==> config.mk <==
export PLATFORM = ihp-sg13g2
export DESIGN_NAME = uart_txb_arbiter_flat
export DESIGN_NICKNAME = d
export VERILOG_FILES = /design/src/rtl/uart_pkg.sv /design/src/rtl/uart_txb_arbiter_if.sv /design/src/rtl/uart_txb_arbiter_rr_select.sv /design/src/rtl/uart_txb_arbiter.sv /design/src/flat_wrapper.sv
export SDC_FILE = /design/constraint.sdc
export NUM_CORES = 1
export LEC_CHECK = 0
export ABC_AREA = 1
export ABC_CLOCK_PERIOD_IN_PS = 1300
export BUFFER_PORTS_ARGS = -buffer_cell sg13g2_buf_2
export CAP_MARGIN = 15
export CELL_PAD_IN_SITES_DETAIL_PLACEMENT = 1
export CELL_PAD_IN_SITES_GLOBAL_PLACEMENT = 2
export CORE_ASPECT_RATIO = 1.2
export CORE_MARGIN = 20
export CORE_UTILIZATION = 26
export DETAILED_ROUTE_END_ITERATION = 8
export GPL_TIMING_DRIVEN = 0
export PLACE_DENSITY = 0.92
export SLEW_MARGIN = 5
export SYNTH_ARGS = -nofsm -noshare
export SYNTH_HDL_FRONTEND = slang
export SYNTH_SLANG_ARGS = --single-unit
export TNS_END_PERCENT = 10
==> constraint.sdc <==
create_clock -name clk -period 1.3 [get_ports clk]
set_input_delay 0.26 -clock clk [delete_from_list [all_inputs] [get_ports clk]]
set_output_delay 0.26 -clock clk [all_outputs]
set_load 0.01 [all_outputs]
==> src/rtl/uart_pkg.sv <==
// Shared UART-side types: arbiter FSM state encoding.
package uart_pkg;

   typedef enum logic [0:0] {
      ARB_IDLE = 1'b0,
      ARB_XFER = 1'b1
   } arb_state_e;

endpackage

==> src/rtl/uart_txb_arbiter_if.sv <==
// Requester-side and TX-buffer-side stream signals of the TX-buffer arbiter.
interface uart_txb_arbiter_if #(
   parameter int unsigned NUM_REQ   = 4,
   parameter int unsigned UART_DLEN = 8
);
   logic [NUM_REQ-1:0]           i_req_en;
   logic [NUM_REQ-1:0]           i_req_tvalid;
   logic [NUM_REQ-1:0]           o_req_tready;
   logic [NUM_REQ*UART_DLEN-1:0] i_req_tdata;
   logic [NUM_REQ-1:0]           i_req_tlast;
   logic                         o_txb_tvalid;
   logic                         i_txb_tready;
   logic [UART_DLEN-1:0]         o_txb_tdata;
   logic [NUM_REQ-1:0]           o_grant;
   logic                         o_busy;
   logic                         o_forced;

   // Environment side: requesters plus the TX buffer
   modport master (
      output i_req_en, i_req_tvalid, i_req_tdata, i_req_tlast, i_txb_tready,
      input  o_req_tready, o_txb_tvalid, o_txb_tdata, o_grant, o_busy, o_forced
   );

   // Arbiter side
   modport slave (
      input  i_req_en, i_req_tvalid, i_req_tdata, i_req_tlast, i_txb_tready,
      output o_req_tready, o_txb_tvalid, o_txb_tdata, o_grant, o_busy, o_forced
   );
endinterface

==> src/rtl/uart_txb_arbiter_rr_select.sv <==
// Combinational circular priority picker: first set request after ptr, wrapping.
module rr_select #(
   parameter int unsigned NUM_REQ = 4,
   parameter int unsigned PTR_W   = $clog2(NUM_REQ)
) (
   input  logic [NUM_REQ-1:0] req,
   input  logic [PTR_W-1:0]   ptr,
   output logic [NUM_REQ-1:0] gnt,
   output logic               valid
);

   int unsigned       pos;
   logic [PTR_W-1:0]  idx;

   always_comb begin
      gnt   = '0;
      valid = 1'b0;
      pos   = 0;
      idx   = '0;
      for (int unsigned i = 1; i <= NUM_REQ; i++) begin
         pos = 32'(ptr) + i;
         if (pos >= NUM_REQ) pos = pos - NUM_REQ;
         idx = PTR_W'(pos);
         if (!valid && req[idx]) begin
            gnt[idx] = 1'b1;
            valid    = 1'b1;
         end
      end
   end

endmodule

==> src/rtl/uart_txb_arbiter.sv <==
// Packet-granular round-robin arbiter sharing the UART TX-buffer stream port.
module uart_txb_arbiter
   import uart_pkg::*;
#(
   parameter int unsigned NUM_REQ   = 4,
   parameter int unsigned UART_DLEN = 8,
   parameter int unsigned MAX_BURST = 16
) (
   input logic               clk,
   input logic               rstn,
   uart_txb_arbiter_if.slave bus
);

   localparam int unsigned PTR_W = $clog2(NUM_REQ);
   localparam int unsigned CNT_W = $clog2(MAX_BURST + 1);

   arb_state_e           state_q, state_d;
   logic [NUM_REQ-1:0]   grant_q, grant_d;
   logic [PTR_W-1:0]     ptr_q, ptr_d, gnt_idx;
   logic [CNT_W-1:0]     cnt_q, cnt_d, cnt_inc;
   logic                 forced_q, forced_d, busy_q;
   logic [NUM_REQ-1:0]   cand, sel_gnt;
   logic                 sel_valid;
   logic [UART_DLEN-1:0] txb_tdata;
   logic                 txb_tvalid, tlast_g, beat_acc, limit_hit;

   assign cand = bus.i_req_tvalid & bus.i_req_en;

   rr_select #(.NUM_REQ(NUM_REQ), .PTR_W(PTR_W)) u_rr_select (
      .req   (cand),
      .ptr   (ptr_q),
      .gnt   (sel_gnt),
      .valid (sel_valid)
   );

   // Granted-requester mux; a zero grant yields all-zero outputs
   always_comb begin
      txb_tdata = '0;
      gnt_idx   = '0;
      for (int k = 0; k < NUM_REQ; k++) begin
         if (grant_q[k]) begin
            txb_tdata = txb_tdata | bus.i_req_tdata[k*UART_DLEN +: UART_DLEN];
            gnt_idx   = PTR_W'(k);
         end
      end
   end

   assign txb_tvalid = |(grant_q & bus.i_req_tvalid);
   assign tlast_g    = |(grant_q & bus.i_req_tlast);
   assign beat_acc   = txb_tvalid & bus.i_txb_tready;
   assign cnt_inc    = cnt_q + CNT_W'(1);
   assign limit_hit  = (cnt_inc == CNT_W'(MAX_BURST));

   always_comb begin
      state_d  = state_q;
      grant_d  = grant_q;
      ptr_d    = ptr_q;
      cnt_d    = cnt_q;
      forced_d = 1'b0;
      case (state_q)
         ARB_IDLE: begin
            if (sel_valid) begin
               grant_d = sel_gnt;
               cnt_d   = '0;
               state_d = ARB_XFER;
            end
         end
         ARB_XFER: begin
            if (beat_acc) begin
               cnt_d = cnt_inc;
               if (tlast_g || limit_hit) begin
                  state_d  = ARB_IDLE;
                  grant_d  = '0;
                  ptr_d    = gnt_idx;
                  cnt_d    = '0;
                  forced_d = limit_hit & ~tlast_g;
               end
            end
         end
         default: state_d = ARB_IDLE;
      endcase
   end

   // Reset leaves requester 0 first in line
   always_ff @(posedge clk or negedge rstn) begin
      if (!rstn) begin
         state_q  <= ARB_IDLE;
         grant_q  <= '0;
         ptr_q    <= PTR_W'(NUM_REQ - 1);
         cnt_q    <= '0;
         forced_q <= 1'b0;
         busy_q   <= 1'b0;
      end else begin
         state_q  <= state_d;
         grant_q  <= grant_d;
         ptr_q    <= ptr_d;
         cnt_q    <= cnt_d;
         forced_q <= forced_d;
         busy_q   <= (state_d == ARB_XFER);
      end
   end

   assign bus.o_txb_tvalid = txb_tvalid;
   assign bus.o_txb_tdata  = txb_tdata;
   assign bus.o_req_tready = grant_q & {NUM_REQ{bus.i_txb_tready}};
   assign bus.o_grant      = grant_q;
   assign bus.o_busy       = busy_q;
   assign bus.o_forced     = forced_q;

endmodule

==> src/flat_wrapper.sv <==
// flat-port wrapper written by rule: the top's interface ports become plain ports
module uart_txb_arbiter_flat import uart_pkg::*;
#(
   parameter int unsigned NUM_REQ   = 4,
   parameter int unsigned UART_DLEN = 8,
   parameter int unsigned MAX_BURST = 16
)
  (clk, rstn, bus_i_req_en, bus_i_req_tvalid, bus_i_req_tdata, bus_i_req_tlast, bus_i_txb_tready, bus_o_req_tready, bus_o_txb_tvalid, bus_o_txb_tdata, bus_o_grant, bus_o_busy, bus_o_forced);
  uart_txb_arbiter_if #(.NUM_REQ(NUM_REQ), .UART_DLEN(UART_DLEN)) bus_i ();
  input logic clk;
  input logic rstn;
  input wire logic [$bits(bus_i.i_req_en)-1:0] bus_i_req_en;
  input wire logic [$bits(bus_i.i_req_tvalid)-1:0] bus_i_req_tvalid;
  input wire logic [$bits(bus_i.i_req_tdata)-1:0] bus_i_req_tdata;
  input wire logic [$bits(bus_i.i_req_tlast)-1:0] bus_i_req_tlast;
  input wire logic [$bits(bus_i.i_txb_tready)-1:0] bus_i_txb_tready;
  output wire logic [$bits(bus_i.o_req_tready)-1:0] bus_o_req_tready;
  output wire logic [$bits(bus_i.o_txb_tvalid)-1:0] bus_o_txb_tvalid;
  output wire logic [$bits(bus_i.o_txb_tdata)-1:0] bus_o_txb_tdata;
  output wire logic [$bits(bus_i.o_grant)-1:0] bus_o_grant;
  output wire logic [$bits(bus_i.o_busy)-1:0] bus_o_busy;
  output wire logic [$bits(bus_i.o_forced)-1:0] bus_o_forced;
  assign bus_i.i_req_en = bus_i_req_en;
  assign bus_i.i_req_tvalid = bus_i_req_tvalid;
  assign bus_i.i_req_tdata = bus_i_req_tdata;
  assign bus_i.i_req_tlast = bus_i_req_tlast;
  assign bus_i.i_txb_tready = bus_i_txb_tready;
  assign bus_o_req_tready = bus_i.o_req_tready;
  assign bus_o_txb_tvalid = bus_i.o_txb_tvalid;
  assign bus_o_txb_tdata = bus_i.o_txb_tdata;
  assign bus_o_grant = bus_i.o_grant;
  assign bus_o_busy = bus_i.o_busy;
  assign bus_o_forced = bus_i.o_forced;
  uart_txb_arbiter #(.NUM_REQ(NUM_REQ), .UART_DLEN(UART_DLEN), .MAX_BURST(MAX_BURST)) u_core (.clk(clk), .rstn(rstn), .bus(bus_i));
endmodule
==> impl_metrics.ini, run 1 <==
[clocking]
cts.sinks = 13
cts-root-buf = buf_4
clockBufferDepth = 2
cts_tree = done
htree_levels = 1
cts_made_buffers = 3
path_clk_slew_ps = 50
hold_buffers = 0
clk_latency_ps = 180

[die]
die_w_microns = 126
start_util_pct = 27.3
coreArea_sq_um = 8400
n_tap_cell = 0
num_rows = 26
die-area_sq_um = 18000
dieHeight_microns = 143
pin_count = 66

[power]
p_total_uw = 809
p_leak_uw = 0.307
cellPowerDensity_nw_per_um2 = 252
ir_drop_v = 0.00174

[worst_setup_path]
crit_slowest_cell = dfrbpq_2
required_ps = 1360
crit_type = register to register
critical_path_buf_inv_count = 4
critPathCaptureType = register
cp_cell_sequence = buf_16, inv_8, nor2_2, nor2_2, inv_2, nand2_2, nand2_2, nand2_2, nor2b_2, buf_2, nand3_1, nand2_1, nand2_1, nand2_1
path_delay_family = simple AND/OR/NAND/NOR gates
critPathMaxFanout = 8
start_kind = register
cp.arrival_ps = 1310
cp_slowest_stage_delay_ps = 230

[grt]
grt_pass1_wl_mm = 11.5
grt_pass1_vias = 1720
grt_start_max_net_pins = 9
antenna_found_initial = 0
grt.total_usage_pct = 5.74
grt_overflow = 0

[timing]
final.min_clock_period_ps = 1250
worstMarginPinSlew_ps = 250
hold_viol = 0
slew_viol_final = 0
post-route-period-util_pct = 95.9
relSlewSlack_pct = 90.0
drv_fanout = 0
finalSetupViolCount = 0
finalSetupTns_ps = 0
max_freq_mhz = 802
rsz0062_at_grt = true
skew_ps = 3.20
hold_slack_ps = 292

[layout]
area_growth_pct = 39.8
multiInputGateArea_sq_um = 1470
layout.cells.most_common = nand2_1
fillers = 686
ff_latch_area_sq_um = 642
layout_common_cells = nand2_1 (87), buf_2 (73), inv_1 (19), nand2_2 (19), buf_1 (18)
diodes = 0
fin_nets = 352
drive_gt1_share_pct = 37.2

[synth]
yosys_register_bits = 13
syn_area_sq_um = 2290
synth.avg_cell_area_sq_um = 10.9
ys_warn_count = 1
synthFlopType = dfrbpq_1
syn_nets = 258
synth.distinct_cells = 25
ys_seq_area_share_pct = 27.8
syn_inst = 211

[drt]
drtPass1Iterations = 4
metal2_length_mm = 4.54
postRouteWirelength_mm = 7.61
metal3WireLength_mm = 2.86
num_vias = 1592
drc = 0
drtAntennaViolNets = 0
post_drt_wl_per_cell_microns = 25.0
drtIter0Drc = 59
drt-vias-per-instance = 5.24
wl_metal4_microns = 210

[placement]
gp_congestion = 0.576
dp_hpwl_mm = 6.05
port_buffers = 65

[job]
drv_cap = 0

[outcome]
status = finished, final reports clean

[worst_hold_path]
hold_path_class = register to register
-- power by group --
group,switching (uW),internal [uW],total [uW]
combinational,48.2,53.6,102
sequential,0,534,534
clock,85.4,87.5,173
-- per-layer routing --
metal / up-vias / share of wire [%] / GRT usage (%)
Metal5: - / 0 / 0
Metal3: 30 / 38 / 7.61
Metal4: 0 / 2.8 / 0
Metal1: 860 / - / -
Metal2: 702 / 60 / 16.6
-- through the flow --
stage,util (%),setup slack [ps],cells,cell area [sq um]
after global placement,34.3,-67.8,276,2880
after CTS,36.9,7.23,297,3100
final,38.2,53.3,304,3210
after floorplan,-,187,211,2290
after detailed placement,35.1,-368,285,2950
after global routing,38.2,-27.7,304,3210
-- logic make-up after synthesis --
kind of cell | Yosys count | share of synthesized area, %
AND/OR/NAND/NOR | 157 | 55.8
flip-flops | 13 | 27.8
AO/OA/AOI/OAI | 13 | 5.70
buffers and inverters | 27 | 10.1
XOR/XNOR | 1 | 0.633
-- worst paths after layout --
| path | endpoint | cells after the start | from | slack [ps] |
|---|---|---|---|---|
| min | u_core.cnt_q[4]$_DFFE_PN0P_ | 1 | u_core.cnt_q[4]$_DFFE_PN0P_ | 290 |
| max | u_core.bus.o_grant[1]$_DFFE_PN0P_ | 14 | u_core.ptr_q[1]$_DFFE_PN1P_ | 50 |
| min in group asynchronous | u_core.state_q$_DFF_PN0_ | 2 | rstn | 430 |
| max in group asynchronous | u_core.bus.o_grant[3]$_DFFE_PN0P_ | 2 | rstn | 750 |
| max reg2reg | u_core.bus.o_grant[1]$_DFFE_PN0P_ | 14 | u_core.ptr_q[1]$_DFFE_PN1P_ | 50 |
| min reg2reg | u_core.cnt_q[4]$_DFFE_PN0P_ | 1 | u_core.cnt_q[4]$_DFFE_PN0P_ | 290 |
-- cell usage after synthesis, types with 2 or more instances --
| cell type | instances | area (sq um) |
|---|---|---|
| nand2_1 | 98 | 711 |
| dfrbpq_1 | 13 | 637 |
| nor3_1 | 5 | 45.4 |
| nand2b_1 | 3 | 27.2 |
| buf_1 | 4 | 29.0 |
| nor2b_2 | 2 | 25.4 |
| o21ai_1 | 8 | 72.6 |
| a21oi_1 | 2 | 18.1 |
| nand3b_1 | 2 | 25.4 |
| nand4_1 | 8 | 87.1 |
| inv_1 | 18 | 98.0 |
| nand2_2 | 8 | 87.1 |
| nor2_2 | 4 | 43.5 |
| nor2_1 | 11 | 79.8 |
| a21o_1 | 2 | 25.4 |
| nand3_1 | 14 | 127 |
-- worst reg2reg max path, delay by kind of cell (launching register included) --
kind,cells,stage delay [ps]
simple gates,10,640
buf+inv,4,280
flops,1,230
-- timing repair --
| action | 4_1_cts | 5_1_grt |
|---|---|---|
| setup buffers | 8 | 8 |
| endpoints found under the setup margin | 14 | 18 |
| resized for setup | 12 | 20 |
| pin swaps | 4 | 9 |
-- state kept, by name, summed over array words and instances, names as in the netlist --
signal and cells:
u_core.cnt_q 5, u_core.bus.o_forced 1, u_core.ptr_q 2, u_core.bus.o_grant 4
u_core.state_q 1
-- final cells by class --
class	count	share of cell area [%]
multi-input combinational	171	45.9
timing repair buffer	90	26.6
sequential	13	20.0
inverter	21	4.19
buffer	5	1.75
clock buffer	3	1.36
clock inverter	1	0.170
Note: power is estimated with default switching activity, not from simulation.
==> run 2: changes to the inputs <==
--- a/config.mk
+++ b/config.mk
@@ -16,7 +16,7 @@
 export CORE_UTILIZATION = 26
 export DETAILED_ROUTE_END_ITERATION = 8
 export GPL_TIMING_DRIVEN = 0
-export PLACE_DENSITY = 0.92
+export PLACE_DENSITY = 0.82
 export SLEW_MARGIN = 5
 export SYNTH_ARGS = -nofsm -noshare
 export SYNTH_HDL_FRONTEND = slang
==> run 2 against run 1 <==
- register-to-register slack improved by 20 ps
- non-clock buffer count decreased by 2
- sequential share of layout area grew 0.39 points
- fmax is 1.7% higher
- setup slack improved by 21 ps
==> impl_metrics.ini, run 2 (synthesized netlist as in run 1, its figures left out) <==
[grt]
grt_pass1_wl_mm = 10.7
grt_pass1_vias = 1609
grt.total_usage_pct = 5.43
grt.busiest_layer = Metal2
gr-usage-metal2_pct = 14.6
metal4_usage_pct = 0
grt_overflow = 0
use_metal3_pct = 8.06
antenna_found_initial = 0
grt_start_max_net_pins = 9

[drt]
drtAntennaViolNets = 0
drt-vias-per-instance = 5.04
drtPass1Iterations = 4
num_vias = 1521
drc = 0
postRouteWirelength_mm = 7.03
drtIter0Drc = 77
post_drt_wl_per_cell_microns = 23.3

[die]
die_w_microns = 126
n_tap_cell = 0
coreArea_sq_um = 8400
num_rows = 26
dieHeight_microns = 143
start_util_pct = 27.3
die-area_sq_um = 18000
pin_count = 66

[timing]
finalSetupViolCount = 0
hold_viol = 0
rsz0062_at_grt = true
max_freq_mhz = 816
worstMarginPinSlew_ps = 235
finalSetupTns_ps = 0
worst_slack_ps = 74.7
final.min_clock_period_ps = 1230
relSlewSlack_pct = 90.6
skew_ps = 1.79
post-route-period-util_pct = 94.3
drv_fanout = 0
slew_viol_final = 0
hold_slack_ps = 292

[worst_setup_path]
critPathCaptureType = register
cp.arrival_ps = 1270
crit_type = register to register
start_kind = register
critPathMaxFanout = 8
required_ps = 1340

[job]
drv_cap = 0

[worst_hold_path]
hold_path_class = register to register

[layout]
layout_common_cells = nand2_1 (95), buf_2 (68), buf_1 (21)
fin_nets = 350
diodes = 0
largest_register = u_core.cnt_q
design_area_sq_um = 3140
largest_reg_flops = 5
layout.cells.most_common = nand2_1
fillers = 691
drive_gt1_share_pct = 32.5
area_growth_pct = 36.7

[placement]
gp_congestion = 0.602
dp_slack_ps = -371
port_buffers = 65
dp_hpwl_mm = 5.94
place_area_sq_um = 2950

[power]
switching_power_uw = 129
cellPowerDensity_nw_per_um2 = 256
p_clk_share_pct = 21.8
ir_drop_v = 0.00173
swShare_pct = 16.1
p_int_uw = 672
p_seq_share_pct = 66.6
p_leak_uw = 0.310
power_frac_comb_pct = 11.5

[clocking]
cts_made_buffers = 3
clockBufferDepth = 2
clk_latency_ps = 170
cts_tree = done
path_clk_slew_ps = 50
cts-root-buf = buf_4
cts.sinks = 13
htree_levels = 1

[outcome]
status = finished, final reports clean
-- run 2: changes by cell type in the layout (fill, tap and decap cells not counted), sizes merged --
| cell | previous run | this run |
|---|---|---|
| buf | 98 | 96 |
-- run 2: what timing repair did --
action | 4_1_cts | 5_1_grt
setup buffers | 5 | 9
resized for setup | 10 | 7
gates cloned | 0 | 0
hold endpoints to repair | 0 | 0
pin swaps | 4 | 7
setup endpoints to repair | 10 | 19
hold buffers | 0 | 0
-- run 2: path summary, 6_finish.rpt --
path | start | end | slack, ps | cells after the start
max in group asynchronous | rstn | u_core.cnt_q[0]$_DFFE_PN0P_ | 770 | 2
setup reg to reg | u_core.ptr_q[0]$_DFFE_PN1P_ | u_core.cnt_q[1]$_DFFE_PN0P_ | 70 | 13
min in group asynchronous | rstn | u_core.cnt_q[4]$_DFFE_PN0P_ | 430 | 2
hold reg to reg | u_core.cnt_q[4]$_DFFE_PN0P_ | u_core.cnt_q[4]$_DFFE_PN0P_ | 290 | 1
setup / recovery | u_core.ptr_q[0]$_DFFE_PN1P_ | u_core.cnt_q[1]$_DFFE_PN0P_ | 70 | 13
hold / removal | u_core.cnt_q[4]$_DFFE_PN0P_ | u_core.cnt_q[4]$_DFFE_PN0P_ | 290 | 1
-- run 2: cell type report --
| type | instances | area [sq um] | share of cell area (%) |
|---|---|---|---|
| multi-input combinational | 171 | 1440 | 45.8 |
| timing repair buffer | 88 | 824 | 26.3 |
| sequential | 13 | 640 | 20.4 |
| inverter | 21 | 134 | 4.28 |
| buffer | 5 | 52.6 | 1.68 |
| clock buffer | 3 | 43.5 | 1.39 |
| clock inverter | 1 | 5.44 | 0.174 |
-- run 2: power by group through the flow --
stage | Sequential [uW] | Combinational [uW] | Clock, uW
4_1_cts | 534 | 90.2 | 179
6_report | 534 | 92.5 | 175
2_1_floorplan | 542 | 25.6 | 0
5_1_grt | 533 | 103 | 188
3_5_place_dp | 541 | 86.6 | 0
3_3_place_gp | 541 | 83.7 | 0
-- run 2: through the flow --
step / total power [uW] / utilization, % / std cells
6_report: 801 / 37.3 / 302
3_5_place_dp: 628 / 35.1 / 285
5_1_grt: 824 / 37.3 / 302
2_1_floorplan: 567 / - / 211
4_1_cts: 803 / 36.6 / 294
3_3_place_gp: 625 / 34.3 / 276
-- run 2: per-layer routing --
layer | share of wire [%] | wire, microns
Metal2 | 57 | 4000
Metal3 | 43 | 3010
Metal4 | 0.33 | 23
Metal5 | 0 | 0
-- run 2: worst max-delay path: stages, from the launching register on --
cell and delay (ps):
dfrbpq_2 210, buf_1 100, inv_4 50, nor2_2 80, nor2_2 60, inv_2 40, nand2_2 50, nand2_2 60
nor2b_2 130, nand2_2 80, nand2_2 60, buf_8 90, nand2_1 50, o21ai_1 40
==> run 3: changes to the inputs <==
--- a/config.mk
+++ b/config.mk
@@ -6,17 +6,17 @@
 export NUM_CORES = 1
 export LEC_CHECK = 0
 export ABC_AREA = 1
-export ABC_CLOCK_PERIOD_IN_PS = 1300
 export BUFFER_PORTS_ARGS = -buffer_cell sg13g2_buf_2
 export CAP_MARGIN = 15
 export CELL_PAD_IN_SITES_DETAIL_PLACEMENT = 1
 export CELL_PAD_IN_SITES_GLOBAL_PLACEMENT = 2
 export CORE_ASPECT_RATIO = 1.2
 export CORE_MARGIN = 20
-export CORE_UTILIZATION = 26
+export CORE_UTILIZATION = 27
+export CTS_BUF_LIST = sg13g2_buf_8
 export DETAILED_ROUTE_END_ITERATION = 8
 export GPL_TIMING_DRIVEN = 0
-export PLACE_DENSITY = 0.82
+export PLACE_DENSITY = 0.84
 export SLEW_MARGIN = 5
 export SYNTH_ARGS = -nofsm -noshare
 export SYNTH_HDL_FRONTEND = slang
==> run 3 against run 2 <==
- setup slack got worse by 36 ps
- design area increased by 3.6%
- sequential cell count unchanged
- clock skew decreased by 0.51 ps
- core utilization increased by 2.2 points
- via count increased by 3.4%
- non-clock buffer count increased by 2
- first-iteration DRC count decreased by 10%
- sequential power about the same
- critical path type unchanged
- critical endpoint is now u_core.state_q$_DFF_PN0_
==> impl_metrics.ini, run 3 (synthesized netlist as in run 1, its figures left out) <==
[grt]
grt_overflow = 0
grt.total_usage_pct = 5.65
grt_start_max_net_pins = 9
grt_pass1_wl_mm = 10.9
antenna_found_initial = 0
grt_pass1_vias = 1612

[worst_setup_path]
r2r-start = u_core.ptr_q[1]$_DFFE_PN1P_
start_kind = register
crit_slowest_cell = dfrbpq_2
critPathMaxFanout = 8
path_delay_family = simple AND/OR/NAND/NOR gates
critical_path_buf_inv_count = 7
cp_slowest_stage_delay_ps = 200
r2r_end = u_core.state_q$_DFF_PN0_
required_ps = 1310
ff2ff_setup_slack_ps = 40
r2r_cells = 14
cp.arrival_ps = 1280
critPathCaptureType = register
crit_type = register to register
cp_cell_sequence = buf_16, buf_16, inv_8, nor2_2, nor2_2, inv_2, nand2_2, nand2_2, nor2b_2, nand2_2, buf_1, buf_1, buf_1, and2_1

[die]
n_tap_cell = 0
start_util_pct = 27.9
dieHeight_microns = 141
pin_count = 66
die_w_microns = 124
num_rows = 26
die-area_sq_um = 17500
coreArea_sq_um = 8210

[placement]
dp_hpwl_mm = 6.04
port_buffers = 65
dp_cells = 285
dp_slack_ps = -381
gp_congestion = 0.589

[timing]
worst_slack_ps = 38.2
rsz0062_at_grt = true
max_freq_mhz = 793
drv_fanout = 0
post-route-period-util_pct = 97.1
finalSetupViolCount = 0
slew_viol_final = 0
worstMarginPinSlew_ps = 252
final.min_clock_period_ps = 1260
relSlewSlack_pct = 90.0
hold_viol = 0
skew_ps = 1.28

[worst_hold_path]
hold_depth = 1
worstHoldEndpoint = u_core.cnt_q[4]$_DFFE_PN0P_
hold_path_class = register to register
hp-start = u_core.cnt_q[4]$_DFFE_PN0P_

[clocking]
htree_levels = 1
hold_buffers = 0
cts-root-buf = buf_8
clockBufferDepth = 2
cts.sinks = 13
cts_tree = done
clk_latency_ps = 130
path_clk_slew_ps = 30
cts_made_buffers = 3

[power]
p_seq_share_pct = 59.3
ir_drop_v = 0.00488
p_leak_uw = 0.295
power_frac_comb_pct = 10.5
swShare_pct = 15.9
p_clk_share_pct = 30.2
p_total_uw = 905
p_int_uw = 761
switching_power_uw = 144
cellPowerDensity_nw_per_um2 = 279

[drt]
drtIter0Drc = 69
drc = 0
wl_metal4_microns = 55
metal2_length_mm = 4.34
drt-vias-per-instance = 5.17
drtAntennaViolNets = 0
num_vias = 1572
postRouteWirelength_mm = 7.26
drtPass1Iterations = 4
metal3WireLength_mm = 2.87
post_drt_wl_per_cell_microns = 23.9

[layout]
fin_nets = 352
area_growth_pct = 41.6
layout_common_cells = nand2_1 (88), buf_2 (68), buf_1 (21)
diodes = 0
post-route-util_pct = 39.6
largest_reg_flops = 5
fillers = 670
ff_latch_area_sq_um = 640
largest_register = u_core.cnt_q
multiInputGateArea_sq_um = 1460
final_cells = 304
layout.cells.most_common = nand2_1
drive_gt1_share_pct = 35.2

[job]
drv_cap = 0

[outcome]
status = finished, final reports clean
-- run 3: changes by cell type in the layout (fill, tap and decap cells not counted), sizes merged --
cell  before  now
buf       96   98
-- run 3: how the worst max path moves through the flow --
stage / end / cells after the start / slack, ps / startpoint
4_1_cts: u_core.bus.o_grant[2]$_DFFE_PN0P_ / 12 / 20 / u_core.ptr_q[0]$_DFFE_PN1P_
3_5_place_dp: u_core.cnt_q[2]$_DFFE_PN0P_ / 15 / -380 / u_core.ptr_q[1]$_DFFE_PN1P_
3_3_place_gp: u_core.bus.o_grant[1]$_DFFE_PN0P_ / 10 / -40 / bus_i_req_tvalid[3]
2_1_floorplan: u_core.cnt_q[1]$_DFFE_PN0P_ / 13 / 190 / u_core.ptr_q[1]$_DFFE_PN1P_
6_report: u_core.state_q$_DFF_PN0_ / 14 / 40 / u_core.ptr_q[1]$_DFFE_PN1P_
5_1_grt: u_core.state_q$_DFF_PN0_ / 15 / -60 / u_core.ptr_q[1]$_DFFE_PN1P_
-- run 3: routing by layer --
metal	global-route usage (%)	vias to the layer above	part of all wire [%]
Metal2	16.1	698	60
Metal3	7.70	12	39
Metal4	0	0	0.76
Metal5	0	-	0
Metal1	-	862	-
-- run 3: through the flow --
step           TNS [ps]  hold slack (ps)  area [sq um]
4_1_cts               0              294          3130
2_1_floorplan         0              268          2290
3_5_place_dp      -2570              283          2950
6_report              0              289          3250
3_3_place_gp       -308              278          2880
5_1_grt            -297              301          3250
-- run 3: layout make-up --
cell class                 count  share of cell area (%)
buffer                         6                    3.02
clock buffer                   3                    2.18
clock inverter                 1                   0.168
inverter                      21                    4.13
multi-input combinational    171                    45.0
sequential                    13                    19.7
timing repair buffer          89                    25.8
-- run 3: power by group through the flow --
| stage | Combinational [uW] | Sequential [uW] | Clock (uW) |
|---|---|---|---|
| after global placement | 83.9 | 541 | 0 |
| after floorplan | 25.6 | 542 | 0 |
| after detailed placement | 87.1 | 541 | 0 |
| after CTS | 91.7 | 536 | 279 |
| after global routing | 104 | 536 | 294 |
| final | 95.0 | 536 | 273 |
-- run 3: what timing repair did --
item / 4_1_cts / 5_1_grt
gates resized for setup: 10 / 12
pin swaps: 3 / 3
endpoints found under the setup margin: 10 / 11
hold endpoints to repair: 0 / 0
setup buffers: 8 / 7
